`config.mk`:
```
export PLATFORM = asap7
export DESIGN_NAME = tt_board_seq
export DESIGN_NICKNAME = d
export VERILOG_FILES = /design/src/rtl/tt_board_seq.sv
export SDC_FILE = /design/constraint.sdc
export NUM_CORES = 1
export LEC_CHECK = 0
export BUFFER_PORTS_ARGS = -buffer_cell BUFx2_ASAP7_75t_R
export CAP_MARGIN = 20
export CORE_MARGIN = 1
export CORE_UTILIZATION = 58
export CORNER = TC
export DETAILED_ROUTE_END_ITERATION = 6
export MAX_ROUTING_LAYER = M5
export PLACE_DENSITY = 0.81
export SLEW_MARGIN = 20
export SYNTH_ARGS = -nofsm -noshare
export SYNTH_HDL_FRONTEND = slang
export SYNTH_SLANG_ARGS = --single-unit
```
`constraint.sdc`:
```
# times in ps, capacitances in fF
create_clock -name clk -period 360 [get_ports clk]
set_input_delay 18 -clock clk [delete_from_list [all_inputs] [get_ports clk]]
set_output_delay 18 -clock clk [all_outputs]
set_load 2 [all_outputs]
```
`src/rtl/tt_board_seq.sv`:
```
// Clocked ball board: releases one ball at a time from NUM_COLORS reservoirs and records returns.
// Optional in-flight watchdog enabled by defining TT_WATCHDOG_EN.
module tt_board_seq #(
  parameter int unsigned NUM_COLORS      = 2,
  parameter int unsigned AMOUNT          = 10,
  parameter int unsigned TRAY_DEPTH      = 20,
  parameter int unsigned WATCHDOG_CYCLES = 64,
  localparam int unsigned CW  = (NUM_COLORS > 1) ? $clog2(NUM_COLORS) : 1,
  localparam int unsigned TAW = $clog2(TRAY_DEPTH + 1)
) (
  input  logic                    clk,
  input  logic                    rst_n,
  input  logic                    start,
  input  logic [NUM_COLORS-1:0]   trigger,
  input  logic                    intercept,
  output logic [NUM_COLORS-1:0]   ball_out,
  output logic [CW-1:0]           current_color,
  output logic                    in_flight,
  output logic                    stopped,
  output logic                    no_balls,
  output logic                    tray_full,
  output logic [TRAY_DEPTH*CW-1:0] tray,
  output logic [TAW-1:0]          tray_amount,
  output logic [NUM_COLORS*8-1:0] remaining,
  output logic                    lost_ball
);

  typedef enum logic [1:0] {StIdle, StRelease, StFlight, StStopped} state_e;

  state_e        state_q;
  logic          trig_hit;
  logic [CW-1:0] trig_idx;
  logic [7:0]    rem_trig;

`ifdef TT_WATCHDOG_EN
  localparam int unsigned WDW = (WATCHDOG_CYCLES >= 256) ? $clog2(WATCHDOG_CYCLES + 1) : 8;
  logic [WDW-1:0] wd_q;
`else
  logic unused_wd_cycles;
  assign unused_wd_cycles = ^WATCHDOG_CYCLES;
  assign lost_ball = 1'b0;
`endif

  // Lowest set trigger bit wins; look up that reservoir's count.
  always_comb begin
    trig_hit = |trigger;
    trig_idx = '0;
    rem_trig = '0;
    for (int i = NUM_COLORS - 1; i >= 0; i--) begin
      if (trigger[i]) trig_idx = CW'(i);
    end
    for (int i = 0; i < NUM_COLORS; i++) begin
      if (CW'(i) == trig_idx) rem_trig = remaining[i*8 +: 8];
    end
  end

  always_ff @(posedge clk or negedge rst_n) begin
    if (!rst_n) begin
      state_q       <= StIdle;
      ball_out      <= '0;
      current_color <= '0;
      in_flight     <= 1'b0;
      stopped       <= 1'b0;
      no_balls      <= 1'b0;
      tray_full     <= 1'b0;
      tray          <= '0;
      tray_amount   <= '0;
      remaining     <= {NUM_COLORS{8'(AMOUNT)}};
`ifdef TT_WATCHDOG_EN
      lost_ball     <= 1'b0;
      wd_q          <= '0;
`endif
    end else begin
      ball_out <= '0;
      unique case (state_q)
        StIdle: begin
          if (start) begin
            state_q          <= StRelease;
            ball_out         <= NUM_COLORS'(1);
            current_color    <= '0;
            in_flight        <= 1'b1;
            remaining[7:0]   <= remaining[7:0] - 8'd1;
          end
        end
        StRelease: begin
          state_q <= StFlight;
`ifdef TT_WATCHDOG_EN
          wd_q    <= '0;
`endif
        end
        StFlight: begin
          if (intercept) begin
            state_q   <= StStopped;
            stopped   <= 1'b1;
            in_flight <= 1'b0;
          end else if (trig_hit) begin
            for (int i = 0; i < TRAY_DEPTH; i++) begin
              if (TAW'(i) == tray_amount) tray[i*CW +: CW] <= current_color;
            end
            tray_amount <= tray_amount + 1'b1;
            in_flight   <= 1'b0;
            if (tray_amount == TAW'(TRAY_DEPTH - 1)) begin
              state_q   <= StStopped;
              stopped   <= 1'b1;
              tray_full <= 1'b1;
            end else if (rem_trig == 8'd0) begin
              state_q  <= StStopped;
              stopped  <= 1'b1;
              no_balls <= 1'b1;
            end else begin
              // Next ball leaves on the very next cycle.
              state_q       <= StRelease;
              in_flight     <= 1'b1;
              current_color <= trig_idx;
              for (int i = 0; i < NUM_COLORS; i++) begin
                if (CW'(i) == trig_idx) begin
                  ball_out[i]          <= 1'b1;
                  remaining[i*8 +: 8] <= rem_trig - 8'd1;
                end
              end
            end
          end
`ifdef TT_WATCHDOG_EN
          else if (wd_q == WDW'(WATCHDOG_CYCLES - 1)) begin
            state_q   <= StStopped;
            stopped   <= 1'b1;
            lost_ball <= 1'b1;
            in_flight <= 1'b0;
          end else begin
            wd_q <= wd_q + 1'b1;
          end
`endif
        end
        StStopped: ;
        default: state_q <= StIdle;
      endcase
    end
  end

endmodule

```
==> Yosys cells after proc, flatten, opt, wreduce, memory -nomap -nowiden <==
Cells that the tools add are included.
{ "op_classes": {"add_sub_neg": 3, "mul": 0, "div_mod_pow": 0, "magnitude_cmp": 0, "eq_ne": 29, "shifts": 0, "muxes": 40, "n_bitwise": 3, "reduce_logical": 37} }
{ "op_table": {"columns": ["op", "count"], "rows": [
  ["AND reduction 4 bit", 21],
  ["2-to-1 mux 8 bit", 7],
  ["== test 4 x 5 -> 1 bit, first input constant", 8],
  ["== test 3 x 5 -> 1 bit, first input constant", 4],
  ["== test 5 bit, first input constant", 4],
  ["2-to-1 mux 1 bit", 19],
  ["2-to-1 mux 2 bit", 9],
  ["one-hot mux 8 bit (2 select lines)", 1],
  ["subtractor 8 x 1 -> 8 bit, second input constant", 2],
  ["!= test 2 bit, second input constant", 6],
  ["AND reduction 3 bit", 4],
  ["AND reduction 6 bit", 2],
  ["== test 2 x 5 -> 1 bit, first input constant", 2],
  ["zero test 8 bit", 1],
  ["AND reduction 7 bit", 1],
  ["one-hot mux 2 bit (3 select lines)", 1],
  ["nonzero test 3 bit", 2],
  ["adder 5 x 1 -> 5 bit, second input constant", 1],
  ["== test 1 x 5 -> 1 bit, first input constant", 1],
  ["== test 5 bit, second input constant", 1],
  ["zero test 5 bit", 1],
  ["AND reduction 5 bit", 1],
  ["one-hot mux 1 bit (2 select lines)", 2],
  ["one-hot mux 2 bit (2 select lines)", 1],
  ["other kinds (7)", 10]
]} }
{ "word_totals": {"register_bits": 50, "latch_bits": 0, "ram_bits": 0, "rom_bits": 0, "in_bits": 6, "elab_cells": 142, "memories": 0} }

==> Depth between registers and ports, before layout <==
Gate-level depths: netlist of run 1.
{ "logic_depth": {"depth_word": 10, "ltp_mapped": 8, "depth_no_buf": 7} }

==> Least setup slack after synthesis of run 1 <==
Ideal clock, no wire load.
{ "synth_path": {"path_type": "flip-flop to flip-flop", "from": "register remaining[8]", "to": "register remaining[3]", "setup_time_ps": 18.9, "arrival_ps": 275.1, "required_ps": 341.1, "setup_slack_ps": 66.0, "stages_incl_launch_ff": 8, "n_path_buf": 0, "synth_period_minus_slack_ps": 294.0, "path_cell_list": "DFFASRHQNx1 > NAND2x1 > OR3x2 > AO22x2 > OA31x2 > NOR2x2 > INVx6 > AO22x2"} }
{ "synth_via": {"elab_chain_len": 8} }
{ "synth_lines": {"columns": ["item", "line", "source"], "rows": [
  ["start: declaration", "24", "output logic [NUM_COLORS*8-1:0] remaining,"],
  ["start signal: assignment", "68", "remaining <= {NUM_COLORS{8'(AMOUNT)}};"],
  ["start signal: indexed assignment", "118", "remaining[i*8 +: 8] <= rem_trig - 8'd1;"],
  ["2-to-1 mux 8 bit (*)", "53", "if (CW'(i) == trig_idx) rem_trig = remaining[i*8 +: 8];"],
  ["subtractor 8 x 1 -> 8 bit", "118", null],
  ["2-to-1 mux 8 bit", "116", "if (CW'(i) == trig_idx) begin"],
  ["2-to-1 mux 8 bit", "106", "end else if (rem_trig == 8'd0) begin"],
  ["2-to-1 mux 8 bit", "102", "if (tray_amount == TAW'(TRAY_DEPTH - 1)) begin"],
  ["2-to-1 mux 8 bit", "96", "end else if (trig_hit) begin"],
  ["2-to-1 mux 8 bit", "92", "if (intercept) begin"],
  ["one-hot mux 8 bit (2 select lines)", "75", "unique case (state_q)"]
]} }
Every way passes the cells marked *; elsewhere a longest branch is shown, timed or not. The select of a mux whose other input is x is not followed.
A chain may end at the register's enable or synchronous reset.

==> Worst setup path in the final report of run 1 <==
{ "layout_path": {"from": "register state_q[1]", "to": "register tray[6]"} }
{ "layout_via": {"elab_chain_len": 2} }
{ "layout_lines": {"columns": ["item", "line", "source"], "rows": [
  ["start: declaration", "30", "state_e state_q;"],
  ["start signal: assignment", "59", "state_q <= StIdle;"],
  ["start signal: assignment", "78", "state_q <= StRelease;"],
  ["start signal: assignment", "86", "state_q <= StFlight;"],
  ["== test 2 bit", "75", null],
  ["AND reduction 4 bit (no line)", null, null],
  ["end signal: indexed assignment", "98", "if (TAW'(i) == tray_amount) tray[i*CW +: CW] <= current_color;"],
  ["end: declaration", "22", "output logic [TRAY_DEPTH*CW-1:0] tray,"]
]} }
Every way passes these cells.

==> key figures, run 1 <==
Cells and area
  • Area used by multi-input combinational logic: 22.5 sq um
  • Leading cell type in the layout, fill and taps excluded: BUFx2_ASAP7_75t_R
  • Register Area: ~19 sq um
  • Area added between synthesis and finish: 18.6%
  • Number of diodes added for antenna fixing: 0
  • Fraction of final layout cells sized beyond drive strength 1: 0.335
  • Total number of nets in the final design: ~450
  • Fill cell total of the finished layout: about 420
  • Core Util, Final: 0.711
  • Top library cells by usage in the layout, fill and taps aside: 62 x BUFx2_ASAP7_75t_R, 52 x INVx1_ASAP7_75t_R, 50 x DFFASRHQNx1_ASAP7_75t_R, 50 x TIEHIx1_ASAP7_75t_R, 25 x OA21x2_ASAP7_75t_R

Placement
  • Gp weighted congestion: 0.601
  • Pre-CTS worst setup slack: around 42 ps
  • Half-perimeter wire length after detailed placement: 679 microns
  • IO Port Bufs: 53

Timing
  • Tightest slew margin relative to the limit: 0.669
  • Final min period: 322 ps
  • Setup clock skew after layout: between 6 and 7 ps
  • Final worst setup slack: 38.5 ps
  • Worst Hold Margin: 3.62 ps
  • Number of endpoints with negative hold slack in the final report: 0
  • Slew of the pin with the lowest slew margin: between 100 and 150 ps
  • Final setup violating endpoints: 0
  • Final total negative setup slack: 0 ps
  • Portion of the clock cycle consumed by the worst path in the final layout: 0.893
  • Count of final max-slew check failures: 0
  • Max Fclk: 3.11 GHz
  • Unrepaired setup endpoints after global routing: false

Clock network
  • Clock Path Buffers: 2
  • CTS tree: built
  • Clock root buffer master: BUFx2_ASAP7_75t_R
  • CTS Buf Count: 5
  • Clk sinks: 50
  • CTS H-tree depth: 2
  • Count of instances resized after the clock tree is built: 0
  • Clock transition at the registers of the reported paths: around 45 ps
  • Clock insertion delay at the later pin of the skew report: 58 ps

Global routing
  • Total track usage: 0.119
  • Pin count of the biggest net entering global routing: 18
  • Global route total overflow: 0
  • Vias in the first global route: about 3.2k
  • Global-route wire length before repair: between 1 and 1.5 mm

Setup path
  • Data arrival time of the critical path: about 370 ps
  • CP endpoint kind: flop
  • Chain of cells forming the critical path: INVx1, AND2x2, AND3x1, AND4x1, AOI21x1, NOR2x1
  • Setup Crit Path Kind: reg -> reg
  • WP data required: slightly above 400 ps
  • Slowest cell on crit path: DFFASRHQNx1_ASAP7_75t_R
  • Worst stage delay on the critical path: ~84 ps
  • Peak fanout along the critical path: 11
  • Worst setup SP type: flop
  • Buffer and inverter count on the worst path: 1
  • Cell type group with the largest total delay on the critical path: simple AND/OR/NAND/NOR gates

Logic synthesis
  • Average size of a mapped cell: approximately 0.13 sq um
  • Largest family of logic cells by synthesized area: simple AND/OR/NAND/NOR gates
  • Synth warn: 1
  • Post-synthesis instance area: around 46 sq um
  • Count of cell types in the netlist: 38
  • Simple-gate portion of the synthesized area: 0.238
  • Share of the synthesized area in compound gates (AO/OA/AOI/OAI): 0.216
  • Flop and latch count out of synthesis: 50
  • Xor/xnor share of the synthesized area: 0.0390
  • Post-synthesis adder-cell area fraction: 0
  • Instance count of the mapped netlist: 339
  • Sequential area share after synthesis: 0.416

Die
  • Die ar.: 118 sq um
  • Number of ports placed on the die boundary: 55
  • Initial Utilization: 0.600
  • Die Height: 10.9 microns
  • Die X: approximately 11 microns
  • Standard-cell row count: 32
  • Core ar.: about 76 sq um

Detailed routing
  • 1st-iter DRT viols: between 100 and 150
  • Average detailed-routed wire length per instance: between 1.5 and 2 microns
  • Wire length after detailed routing: approximately 870 microns
  • Routed length on M4: a little under 70 microns
  • Detail Route Antenna Nets: 0
  • M3 Wirelength: 474 microns
  • Total via count after detailed routing: approximately 3.4k
  • Number of remaining DRC errors: 0
  • Number of iterations in the first detailed-routing pass: 3
  • DR vias/cell: ~6.5
  • Wire length on M2: roughly 300 microns

Power
  • Power density over the cells: roughly 18000 nW/um^2
  • Static leakage power: approximately 0.037 uW
  • Maximum ir drop on the vdd rail: between 4 and 5 mV
  • Total power draw: between 900 and 1000 uW

Status
  • Run status: finished clean

Hold path
  • Tightest Hold Check Type: in -> reg

Flow run
  • Max Cap Viol: 0
-- layer usage --
metal | vias up | track usage | share of wire
M1 | 1289 | - | -
M2 | 1845 | 0.199 | 0.34
M3 | 183 | 0.200 | 0.54
M4 | 34 | 0.0150 | 0.078
M5 | 0 | 0.0288 | 0.032
M6 | 0 | - | 0
M7 | - | - | 0
-- stage by stage --
step,instance area (sq um),cells
2_1_floorplan,47.7,388
3_3_place_gp,53.0,500
3_5_place_dp,53.0,500
4_1_cts,54.1,512
5_1_grt,54.1,512
6_report,54.1,512
-- final cells by class --
class,count,area share
clock buffers,7,0.0137
tie cells,51,0.0412
flip-flops and latches,50,0.350
clock inverters,1,0.00162
multi-input cells,214,0.416
well taps,64,0.0345
inverters,57,0.0485
repair buffers,68,0.0946
-- flip-flops by register name, indices dropped and copies added, names as in the netlist --
| name | cells |
|---|---|
| ball_out | 2 |
| current_color | 1 |
| in_flight | 1 |
| no_balls | 1 |
| remaining | 16 |
| state_q | 2 |
| stopped | 1 |
| tray | 20 |
| tray_amount | 5 |
| tray_full | 1 |
-- path summary, 6_finish.rpt --
kind,start,end,slack [ps],depth (start not counted)
max,state_q[1],tray[6],38,6
min,start,state_q[1],4,3
max reg2reg,state_q[1],tray[6],38,6
min reg2reg,tray_full,tray_full,54,1
max in group asynchronous,rst_n,remaining[13],279,5
min in group asynchronous,rst_n,remaining[9],6,4
-- kinds of logic after synthesis --
kind of cell	after synthesis
AND/OR/NAND/NOR	118
AO/OA/AOI/OAI	85
buffers and inverters	73
flip-flops	50
XOR/XNOR	11
other	2
-- timing repair --
item                      CTS  global route
setup buffers               0             0
hold buffers                4             0
hold endpoints to repair   21             0
-- tightest hold or removal path, delay by kind of cell --
kind / cells / cell delay [ps]
buffers and inverters: 1 / 17
and+or+nand+nor: 2 / 48
-- power breakdown --
group	internal, uW	switching, uW
Clock	36.6	52.5
Sequential	264	63.3
Combinational	249	303
Total	550	419
-- synthesized netlist by cell type --
library cell / number / area, sq um
OR4x2_ASAP7_75t_R: 2 / 0.233
XNOR2x1_ASAP7_75t_R: 1 / 0.175
OAI21x1_ASAP7_75t_R: 6 / 0.700
OR5x1_ASAP7_75t_R: 1 / 0.117
INVx6_ASAP7_75t_R: 1 / 0.117
BUFx6f_ASAP7_75t_R: 4 / 0.583
AND2x2_ASAP7_75t_R: 12 / 1.05
OR3x2_ASAP7_75t_R: 1 / 0.102
XNOR2x2_ASAP7_75t_R: 10 / 1.60
AND3x1_ASAP7_75t_R: 21 / 1.84
BUFx2_ASAP7_75t_R: 12 / 0.875
NOR2x1_ASAP7_75t_R: 14 / 1.22
AO22x2_ASAP7_75t_R: 2 / 0.292
OAI22x1_ASAP7_75t_R: 5 / 0.729
AND5x1_ASAP7_75t_R: 1 / 0.117
AO21x1_ASAP7_75t_R: 14 / 1.22
AO32x1_ASAP7_75t_R: 3 / 0.350
OA31x2_ASAP7_75t_R: 2 / 0.437
NAND2x1_ASAP7_75t_R: 23 / 2.01
AOI22x1_ASAP7_75t_R: 3 / 0.437
AO22x1_ASAP7_75t_R: 1 / 0.131
INVx1_ASAP7_75t_R: 52 / 2.27
AOI21x1_ASAP7_75t_R: 20 / 2.33
INVx2_ASAP7_75t_R: 4 / 0.233
AO21x2_ASAP7_75t_R: 1 / 0.102
OR4x1_ASAP7_75t_R: 5 / 0.510
NAND2x2_ASAP7_75t_R: 1 / 0.146
TIEHIx1_ASAP7_75t_R: 1 / 0.0437
TIELOx1_ASAP7_75t_R: 1 / 0.0437
OA21x2_ASAP7_75t_R: 25 / 2.55
OR2x2_ASAP7_75t_R: 7 / 0.612
DFFASRHQNx1_ASAP7_75t_R: 50 / 19.0
AND4x2_ASAP7_75t_R: 1 / 0.117
AND4x1_ASAP7_75t_R: 7 / 0.714
AO31x2_ASAP7_75t_R: 2 / 0.467
OR3x1_ASAP7_75t_R: 20 / 1.75
OA211x2_ASAP7_75t_R: 1 / 0.117
NOR2x2_ASAP7_75t_R: 2 / 0.292
(Power assumes the default switching activity.)
==> run 2: changes to the inputs <==
--- a/config.mk
+++ b/config.mk
@@ -13,6 +13,7 @@
 export DETAILED_ROUTE_END_ITERATION = 6
 export MAX_ROUTING_LAYER = M5
 export PLACE_DENSITY = 0.81
+export RECOVER_POWER = 50
 export SLEW_MARGIN = 20
 export SYNTH_ARGS = -nofsm -noshare
 export SYNTH_HDL_FRONTEND = slang
==> run 2 against run 1 <==
First-iteration DRC count fell by 0.70%. Worst hold slack about the same. Clock power about the same. Setup slack worse by 0.57 ps. Die area stayed put. Critical path type unchanged. Largest power group unchanged.
==> key figures, run 2 (synthesis gave the netlist of run 1 again) <==
Detailed routing
  • DR vias/cell: 6.62 (+1.1%)
  • Average detailed-routed wire length per instance: 1.70 microns (-0.11%)
  • Number of remaining DRC errors: 0 (unchanged)
  • 1st-iter DRT viols: 141 (-0.70%)
  • Number of iterations in the first detailed-routing pass: 3 (unchanged)
  • Wire length after detailed routing: 869 microns (-0.11%)
  • Detail Route Antenna Nets: 0 (unchanged)
  • Total via count after detailed routing: 3387 (+1.1%)

Setup path
  • Data arrival time of the critical path: 367 ps (about the same)
  • Setup slack, reg-to-reg: 38 ps (about the same)
  • CP endpoint kind: flop
  • Peak fanout along the critical path: 11 (unchanged)
  • WP data required: 405 ps (about the same)
  • Worst setup SP type: flop
  • Setup Crit Path Kind: reg -> reg

Clock network
  • Clock Path Buffers: 2 (unchanged)
  • Clock insertion delay at the later pin of the skew report: 58 ps (about the same)
  • Clk sinks: 50 (unchanged)
  • Clock root buffer master: BUFx2_ASAP7_75t_R
  • Count of instances resized after the clock tree is built: 0 (unchanged)
  • CTS H-tree depth: 2 (unchanged)
  • Clock transition at the registers of the reported paths: 45 ps (about the same)
  • CTS tree: built
  • CTS Buf Count: 5 (unchanged)

Power
  • Proportion of power drawn by combinational gates: 0.570 (about the same)
  • Switching power summed over all nets: 419 uW (about the same)
  • Static leakage power: 0.0372 uW (-0.18%)
  • Maximum ir drop on the vdd rail: 4.75 mV (-0.44%)
  • Int Power: 550 uW (about the same)
  • Fraction of power consumed by sequential logic: 0.338 (about the same)
  • Clock group share of total power: 0.092 (about the same)
  • Power density over the cells: 17900 nW/um^2 (about the same)
  • Switching portion of total power: 0.433 (about the same)

Cells and area
  • Fill cell total of the finished layout: 419 (+0.48%)
  • Total number of nets in the final design: 453 (unchanged)
  • Fraction of final layout cells sized beyond drive strength 1: 0.335 (unchanged)
  • Area added between synthesis and finish: 18.6% (about the same)
  • Register with the most flip-flops: tray
  • Number of diodes added for antenna fixing: 0 (unchanged)
  • Final design instance area without fill: 54.1 sq um (about the same)
  • Biggest regs: tray: 20 flops, remaining: 16 flops, tray_amount: 5 flops
  • Flip-flop count of the largest register, all copies and words added: 20 (unchanged)
  • Leading cell type in the layout, fill and taps excluded: BUFx2_ASAP7_75t_R
  • Top library cells by usage in the layout, fill and taps aside: 64 x BUFx2_ASAP7_75t_R, 52 x INVx1_ASAP7_75t_R, 50 x DFFASRHQNx1_ASAP7_75t_R, 50 x TIEHIx1_ASAP7_75t_R, 25 x OA21x2_ASAP7_75t_R
  • Count of placed standard cells in the final layout, fillers left out: 512 (unchanged)

Die
  • Standard-cell row count: 32 (unchanged)
  • Die ar.: 118 sq um (unchanged)
  • Die Height: 10.9 microns (unchanged)
  • Die X: 10.9 microns (unchanged)
  • Number of ports placed on the die boundary: 55 (unchanged)
  • Initial Utilization: 0.600 (unchanged)
  • Core ar.: 76.0 sq um (unchanged)

Placement
  • Cell count after placement: 500 (unchanged)
  • Gp weighted congestion: 0.601 (unchanged)
  • Post-Place Cell Area: 53.0 sq um (unchanged)
  • IO Port Bufs: 53 (unchanged)
  • Half-perimeter wire length after detailed placement: 679 microns (unchanged)
  • Pre-CTS worst setup slack: 42.1 ps (unchanged)

Global routing
  • Global route total overflow: 0 (unchanged)
  • Global-route wire length before repair: 1.45 mm (unchanged)
  • Vias in the first global route: 3151 (unchanged)
  • Pin count of the biggest net entering global routing: 18 (unchanged)
  • Total track usage: 0.119 (unchanged)

Timing
  • Tightest slew margin relative to the limit: 0.676 (+0.00706)
  • Final worst setup slack: 37.9 ps (-0.569 ps)
  • Max Fclk: 3.10 GHz (-0.18%)
  • Count of final max-slew check failures: 0 (unchanged)
  • Worst Hold Margin: 3.64 ps (+0.0160 ps)
  • Portion of the clock cycle consumed by the worst path in the final layout: 0.895 (+0.00158)
  • Final min period: 322 ps (+0.569 ps)
  • Final total negative setup slack: 0 ps (unchanged)
  • Number of endpoints with negative hold slack in the final report: 0 (unchanged)
  • Final setup violating endpoints: 0 (unchanged)
  • Setup clock skew after layout: 6.34 ps (-0.379 ps)
  • Slew of the pin with the lowest slew margin: 104 ps (-2.26 ps)
  • Unrepaired setup endpoints after global routing: false

Status
  • Run status: finished clean

Hold path
  • Tightest Hold Check Type: in -> reg

Flow run
  • Max Cap Viol: 0 (unchanged)
run 2: repair_timing:
item                       CTS  global route
setup endpoints to repair    0             0
setup buffers                0             0
hold buffers                 4             0
hold endpoints to repair    21             0
run 2: final timing paths:
| check | from | end | cells past startpoint |
|---|---|---|---|
| max in group asynchronous | rst_n | remaining[13] | 5 |
| min in group asynchronous | rst_n | remaining[9] | 4 |
| min reg2reg | tray_full | tray_full | 1 |
| min | start | state_q[1] | 3 |
| max | state_q[1] | tray[6] | 6 |
| max reg2reg | state_q[1] | tray[6] | 6 |
run 2: power groups by stage:
stage / sequential [uW] / clock [uW] / combinational (uW)
5_1_grt: 332 / 94.6 / 578
3_3_place_gp: 332 / 0 / 547
3_5_place_dp: 334 / 0 / 552
2_1_floorplan: 321 / 0 / 440
4_1_cts: 327 / 90.2 / 554
6_report: 327 / 89.0 / 553
run 2: stage by stage:
step	power, uW	util
CTS	972	0.711
global placement	879	0.697
global route	1010	0.711
detailed placement	886	0.697
floorplan	761	-
finish	969	0.711
run 2: area by class of cell:
cell class	count	area [sq um]	area share
tap	64	1.87	0.0345
clock buffer	7	0.744	0.0138
inverter	57	2.62	0.0485
sequential	50	19.0	0.350
clock inverter	1	0.0875	0.00162
tie	51	2.23	0.0413
multi-input combinational	214	22.5	0.416
timing repair buffer	68	5.09	0.0941
run 2: metal layers:
layer | global-route usage | vias to the layer above | wire length (microns)
M7 | - | - | 0
M6 | - | 0 | 0
M2 | 0.199 | 1882 | 298
M3 | 0.200 | 182 | 477
M1 | - | 1289 | -
M4 | 0.0150 | 34 | 64
M5 | 0.0288 | 0 | 28
run 2: critical path, stage by stage, from the launching register on:
cell	delay, ps
DFFASRHQNx1_ASAP7_75t_R	84
INVx1_ASAP7_75t_R	36
AND2x2_ASAP7_75t_R	47
AND3x1_ASAP7_75t_R	42
AND4x1_ASAP7_75t_R	64
AOI21x1_ASAP7_75t_R	23
NOR2x1_ASAP7_75t_R	13
==> run 3: changes to the inputs <==
--- a/config.mk
+++ b/config.mk
@@ -11,6 +11,7 @@
 export CORE_UTILIZATION = 58
 export CORNER = TC
 export DETAILED_ROUTE_END_ITERATION = 6
+export GPL_TIMING_DRIVEN = 0
 export MAX_ROUTING_LAYER = M5
 export PLACE_DENSITY = 0.81
 export RECOVER_POWER = 50
==> run 3 against run 2 <==
Worst hold slack got worse by 3.3 ps. Combinational power up 1%. Fmax shrank 1.5%. Sequential cell count stayed put. Non-clock buffer count increased by 2. Sequential power shrank 1%. Clock skew hardly changed. Largest cell class unchanged. Wire length down 3.8%. Setup slack worse by 5.0 ps. Clock power is 2% higher. Via count shrank 4.0%.
==> key figures, run 3 (synthesis gave the netlist of run 1 again) <==
Status
  • Run status: finished clean

Cells and area
  • Register Area: 19.0 sq um (unchanged)
  • Area added between synthesis and finish: 19.3%
  • Fill cell total of the finished layout: 421 (+0.48%)
  • Register with the most flip-flops: tray
  • Fraction of final layout cells sized beyond drive strength 1: 0.338 (+0.00296)
  • Area used by multi-input combinational logic: 22.5 sq um (unchanged)
  • Biggest regs: tray: 20 flops, remaining: 16 flops, tray_amount: 5 flops
  • Total number of nets in the final design: 455 (+0.44%)
  • Leading cell type in the layout, fill and taps excluded: BUFx2_ASAP7_75t_R
  • Number of diodes added for antenna fixing: 0 (unchanged)
  • Top library cells by usage in the layout, fill and taps aside: 71 x BUFx2_ASAP7_75t_R, 52 x INVx1_ASAP7_75t_R, 50 x DFFASRHQNx1_ASAP7_75t_R, 50 x TIEHIx1_ASAP7_75t_R, 25 x OA21x2_ASAP7_75t_R
  • Flip-flop count of the largest register, all copies and words added: 20 (unchanged)

Setup path
  • Setup slack, reg-to-reg: 33 ps (-5 ps)
  • WP data required: 403 ps (-2 ps)
  • Data arrival time of the critical path: 370 ps (+3 ps)
  • Reg-to-reg endpoint: remaining[3]
  • Length in cells of the worst reg-to-reg path: 7 (+1)
  • Peak fanout along the critical path: 8 (-3)
  • Setup Crit Path Kind: reg -> reg
  • Slowest cell on crit path: DFFASRHQNx1_ASAP7_75t_R
  • CP endpoint kind: flop
  • Worst setup SP type: flop
  • Chain of cells forming the critical path: NAND2x1, OR3x2, AO22x2, OA31x2, NOR2x2, INVx6, AO22x2
  • Worst stage delay on the critical path: 84 ps (about the same)
  • Launching point of the worst reg2reg path: remaining[8]
  • Cell seen most often among critical-path stages: AO22x2_ASAP7_75t_R

Clock network
  • Clock transition at the registers of the reported paths: 45 ps (about the same)
  • Clock insertion delay at the later pin of the skew report: 57 ps (about the same)
  • Clock root buffer master: BUFx2_ASAP7_75t_R
  • CTS H-tree depth: 2 (unchanged)
  • Post-CTS Hold Fix Bufs: 0 (-4)
  • Clock Path Buffers: 2 (unchanged)
  • CTS Buf Count: 5 (unchanged)
  • Total setup buffers inserted after CTS: 0 (unchanged)
  • Count of instances resized after the clock tree is built: 0 (unchanged)
  • Clk sinks: 50 (unchanged)
  • CTS tree: built

Power
  • Power density over the cells: 17900 nW/um^2 (-0.20%)
  • Maximum ir drop on the vdd rail: 4.66 mV (-1.9%)
  • Static leakage power: 0.0377 uW (+1.5%)

Timing
  • Tightest slew margin relative to the limit: 0.281 (-0.395)
  • Worst Hold Margin: 0.357 ps (-3.28 ps)
  • Max Fclk: 3.06 GHz (-1.5%)
  • Final setup violating endpoints: 0 (unchanged)
  • Final min period: 327 ps (+5.04 ps)
  • Slew of the pin with the lowest slew margin: 230 ps (+126 ps)
  • Portion of the clock cycle consumed by the worst path in the final layout: 0.909 (+0.0140)
  • Number of endpoints with negative hold slack in the final report: 0 (unchanged)
  • Final total negative setup slack: 0 ps (unchanged)
  • Setup clock skew after layout: 6.32 ps (-0.0183 ps)
  • Unrepaired setup endpoints after global routing: false
  • Count of final max-slew check failures: 0 (unchanged)

Die
  • Core ar.: 76.0 sq um (unchanged)
  • Standard-cell row count: 32 (unchanged)
  • Number of ports placed on the die boundary: 55 (unchanged)
  • Die ar.: 118 sq um (unchanged)
  • Initial Utilization: 0.600 (unchanged)
  • Die X: 10.9 microns (unchanged)
  • Die Height: 10.9 microns (unchanged)

Detailed routing
  • Total via count after detailed routing: 3251 (-4.0%)
  • Average detailed-routed wire length per instance: 1.63 microns (-4.2%)
  • DR vias/cell: 6.32 (-4.4%)
  • 1st-iter DRT viols: 41 (-71%)
  • Number of remaining DRC errors: 0 (unchanged)
  • Number of iterations in the first detailed-routing pass: 3 (unchanged)
  • Detail Route Antenna Nets: 0 (unchanged)
  • Wire length after detailed routing: 836 microns (-3.8%)

Flow run
  • Max Cap Viol: 0 (unchanged)

Global routing
  • Vias in the first global route: 3066 (-2.7%)
  • Total track usage: 0.111 (-0.00834)
  • Global-route wire length before repair: 1.36 mm (-6.2%)
  • Pin count of the biggest net entering global routing: 51 (+33)
  • Global route total overflow: 0 (unchanged)

Placement
  • IO Port Bufs: 53 (unchanged)
  • Half-perimeter wire length after detailed placement: 646 microns (-4.9%)
  • Gp weighted congestion: 0.586 (-2.4%)

Hold path
  • Tightest Hold Check Type: in -> async
[run 3: cell count changes in the layout (fill, tap and decap cells not counted), sizes merged]
| cell | before | now |
|---|---|---|
| BUF | 75 | 77 |
[run 3: per-layer routing]
| metal | wire length [microns] | GRT usage |
|---|---|---|
| M2 | 307 | 0.186 |
| M5 | 30 | 0.0243 |
| M6 | 0 | - |
| M4 | 52 | 0.0160 |
| M3 | 446 | 0.186 |
| M7 | 0 | - |
[run 3: stage by stage]
| step | util | cells | power [uW] | cell area, sq um | setup WS [ps] |
|---|---|---|---|---|---|
| after floorplan | - | 388 | 761 | 47.7 | 66.0 |
| after global placement | 0.703 | 505 | 882 | 53.5 | 45.7 |
| after detailed placement | 0.703 | 505 | 890 | 53.5 | 42.9 |
| after CTS | 0.714 | 513 | 977 | 54.3 | 34.7 |
| after global routing | 0.715 | 514 | 1010 | 54.4 | 25.8 |
| final | 0.715 | 514 | 973 | 54.4 | 32.9 |
[run 3: worst max-delay path by stage]
stage / to / slack, ps / start / depth (start not counted)
finish: remaining[3] / 33 / remaining[8] / 7
global route: remaining[3] / 26 / remaining[8] / 7
CTS: remaining[3] / 35 / remaining[8] / 7
detailed placement: remaining[3] / 43 / remaining[8] / 7
global placement: remaining[3] / 46 / remaining[8] / 7
floorplan: remaining[3] / 66 / remaining[8] / 7
[run 3: power breakdown]
| group | leakage [uW] | total, uW | internal, uW | switching, uW |
|---|---|---|---|---|
| registers | 0.00883 | 323 | 264 | 59.1 |
| clock network | 0.00103 | 90.8 | 38.7 | 52.1 |
| logic | 0.0279 | 559 | 253 | 306 |
| total | 0.0377 | 973 | 555 | 417 |
[run 3: final cells by class]
type | count | area share
clock buffer | 7 | 0.0142
tie | 51 | 0.0410
inverter | 57 | 0.0482
multi-input combinational | 214 | 0.413
tap | 64 | 0.0343
clock inverter | 1 | 0.00134
timing repair buffer | 54 | 0.0724
sequential | 50 | 0.348
buffer | 16 | 0.0268
[run 3: worst max-delay path: cells and delay by family (launching register included)]
| kind | cells | cell delay, ps |
|---|---|---|
| buf+inv | 1 | 17 |
| compound gates | 3 | 115 |
| flops | 1 | 84 |
| simple gates | 3 | 94 |
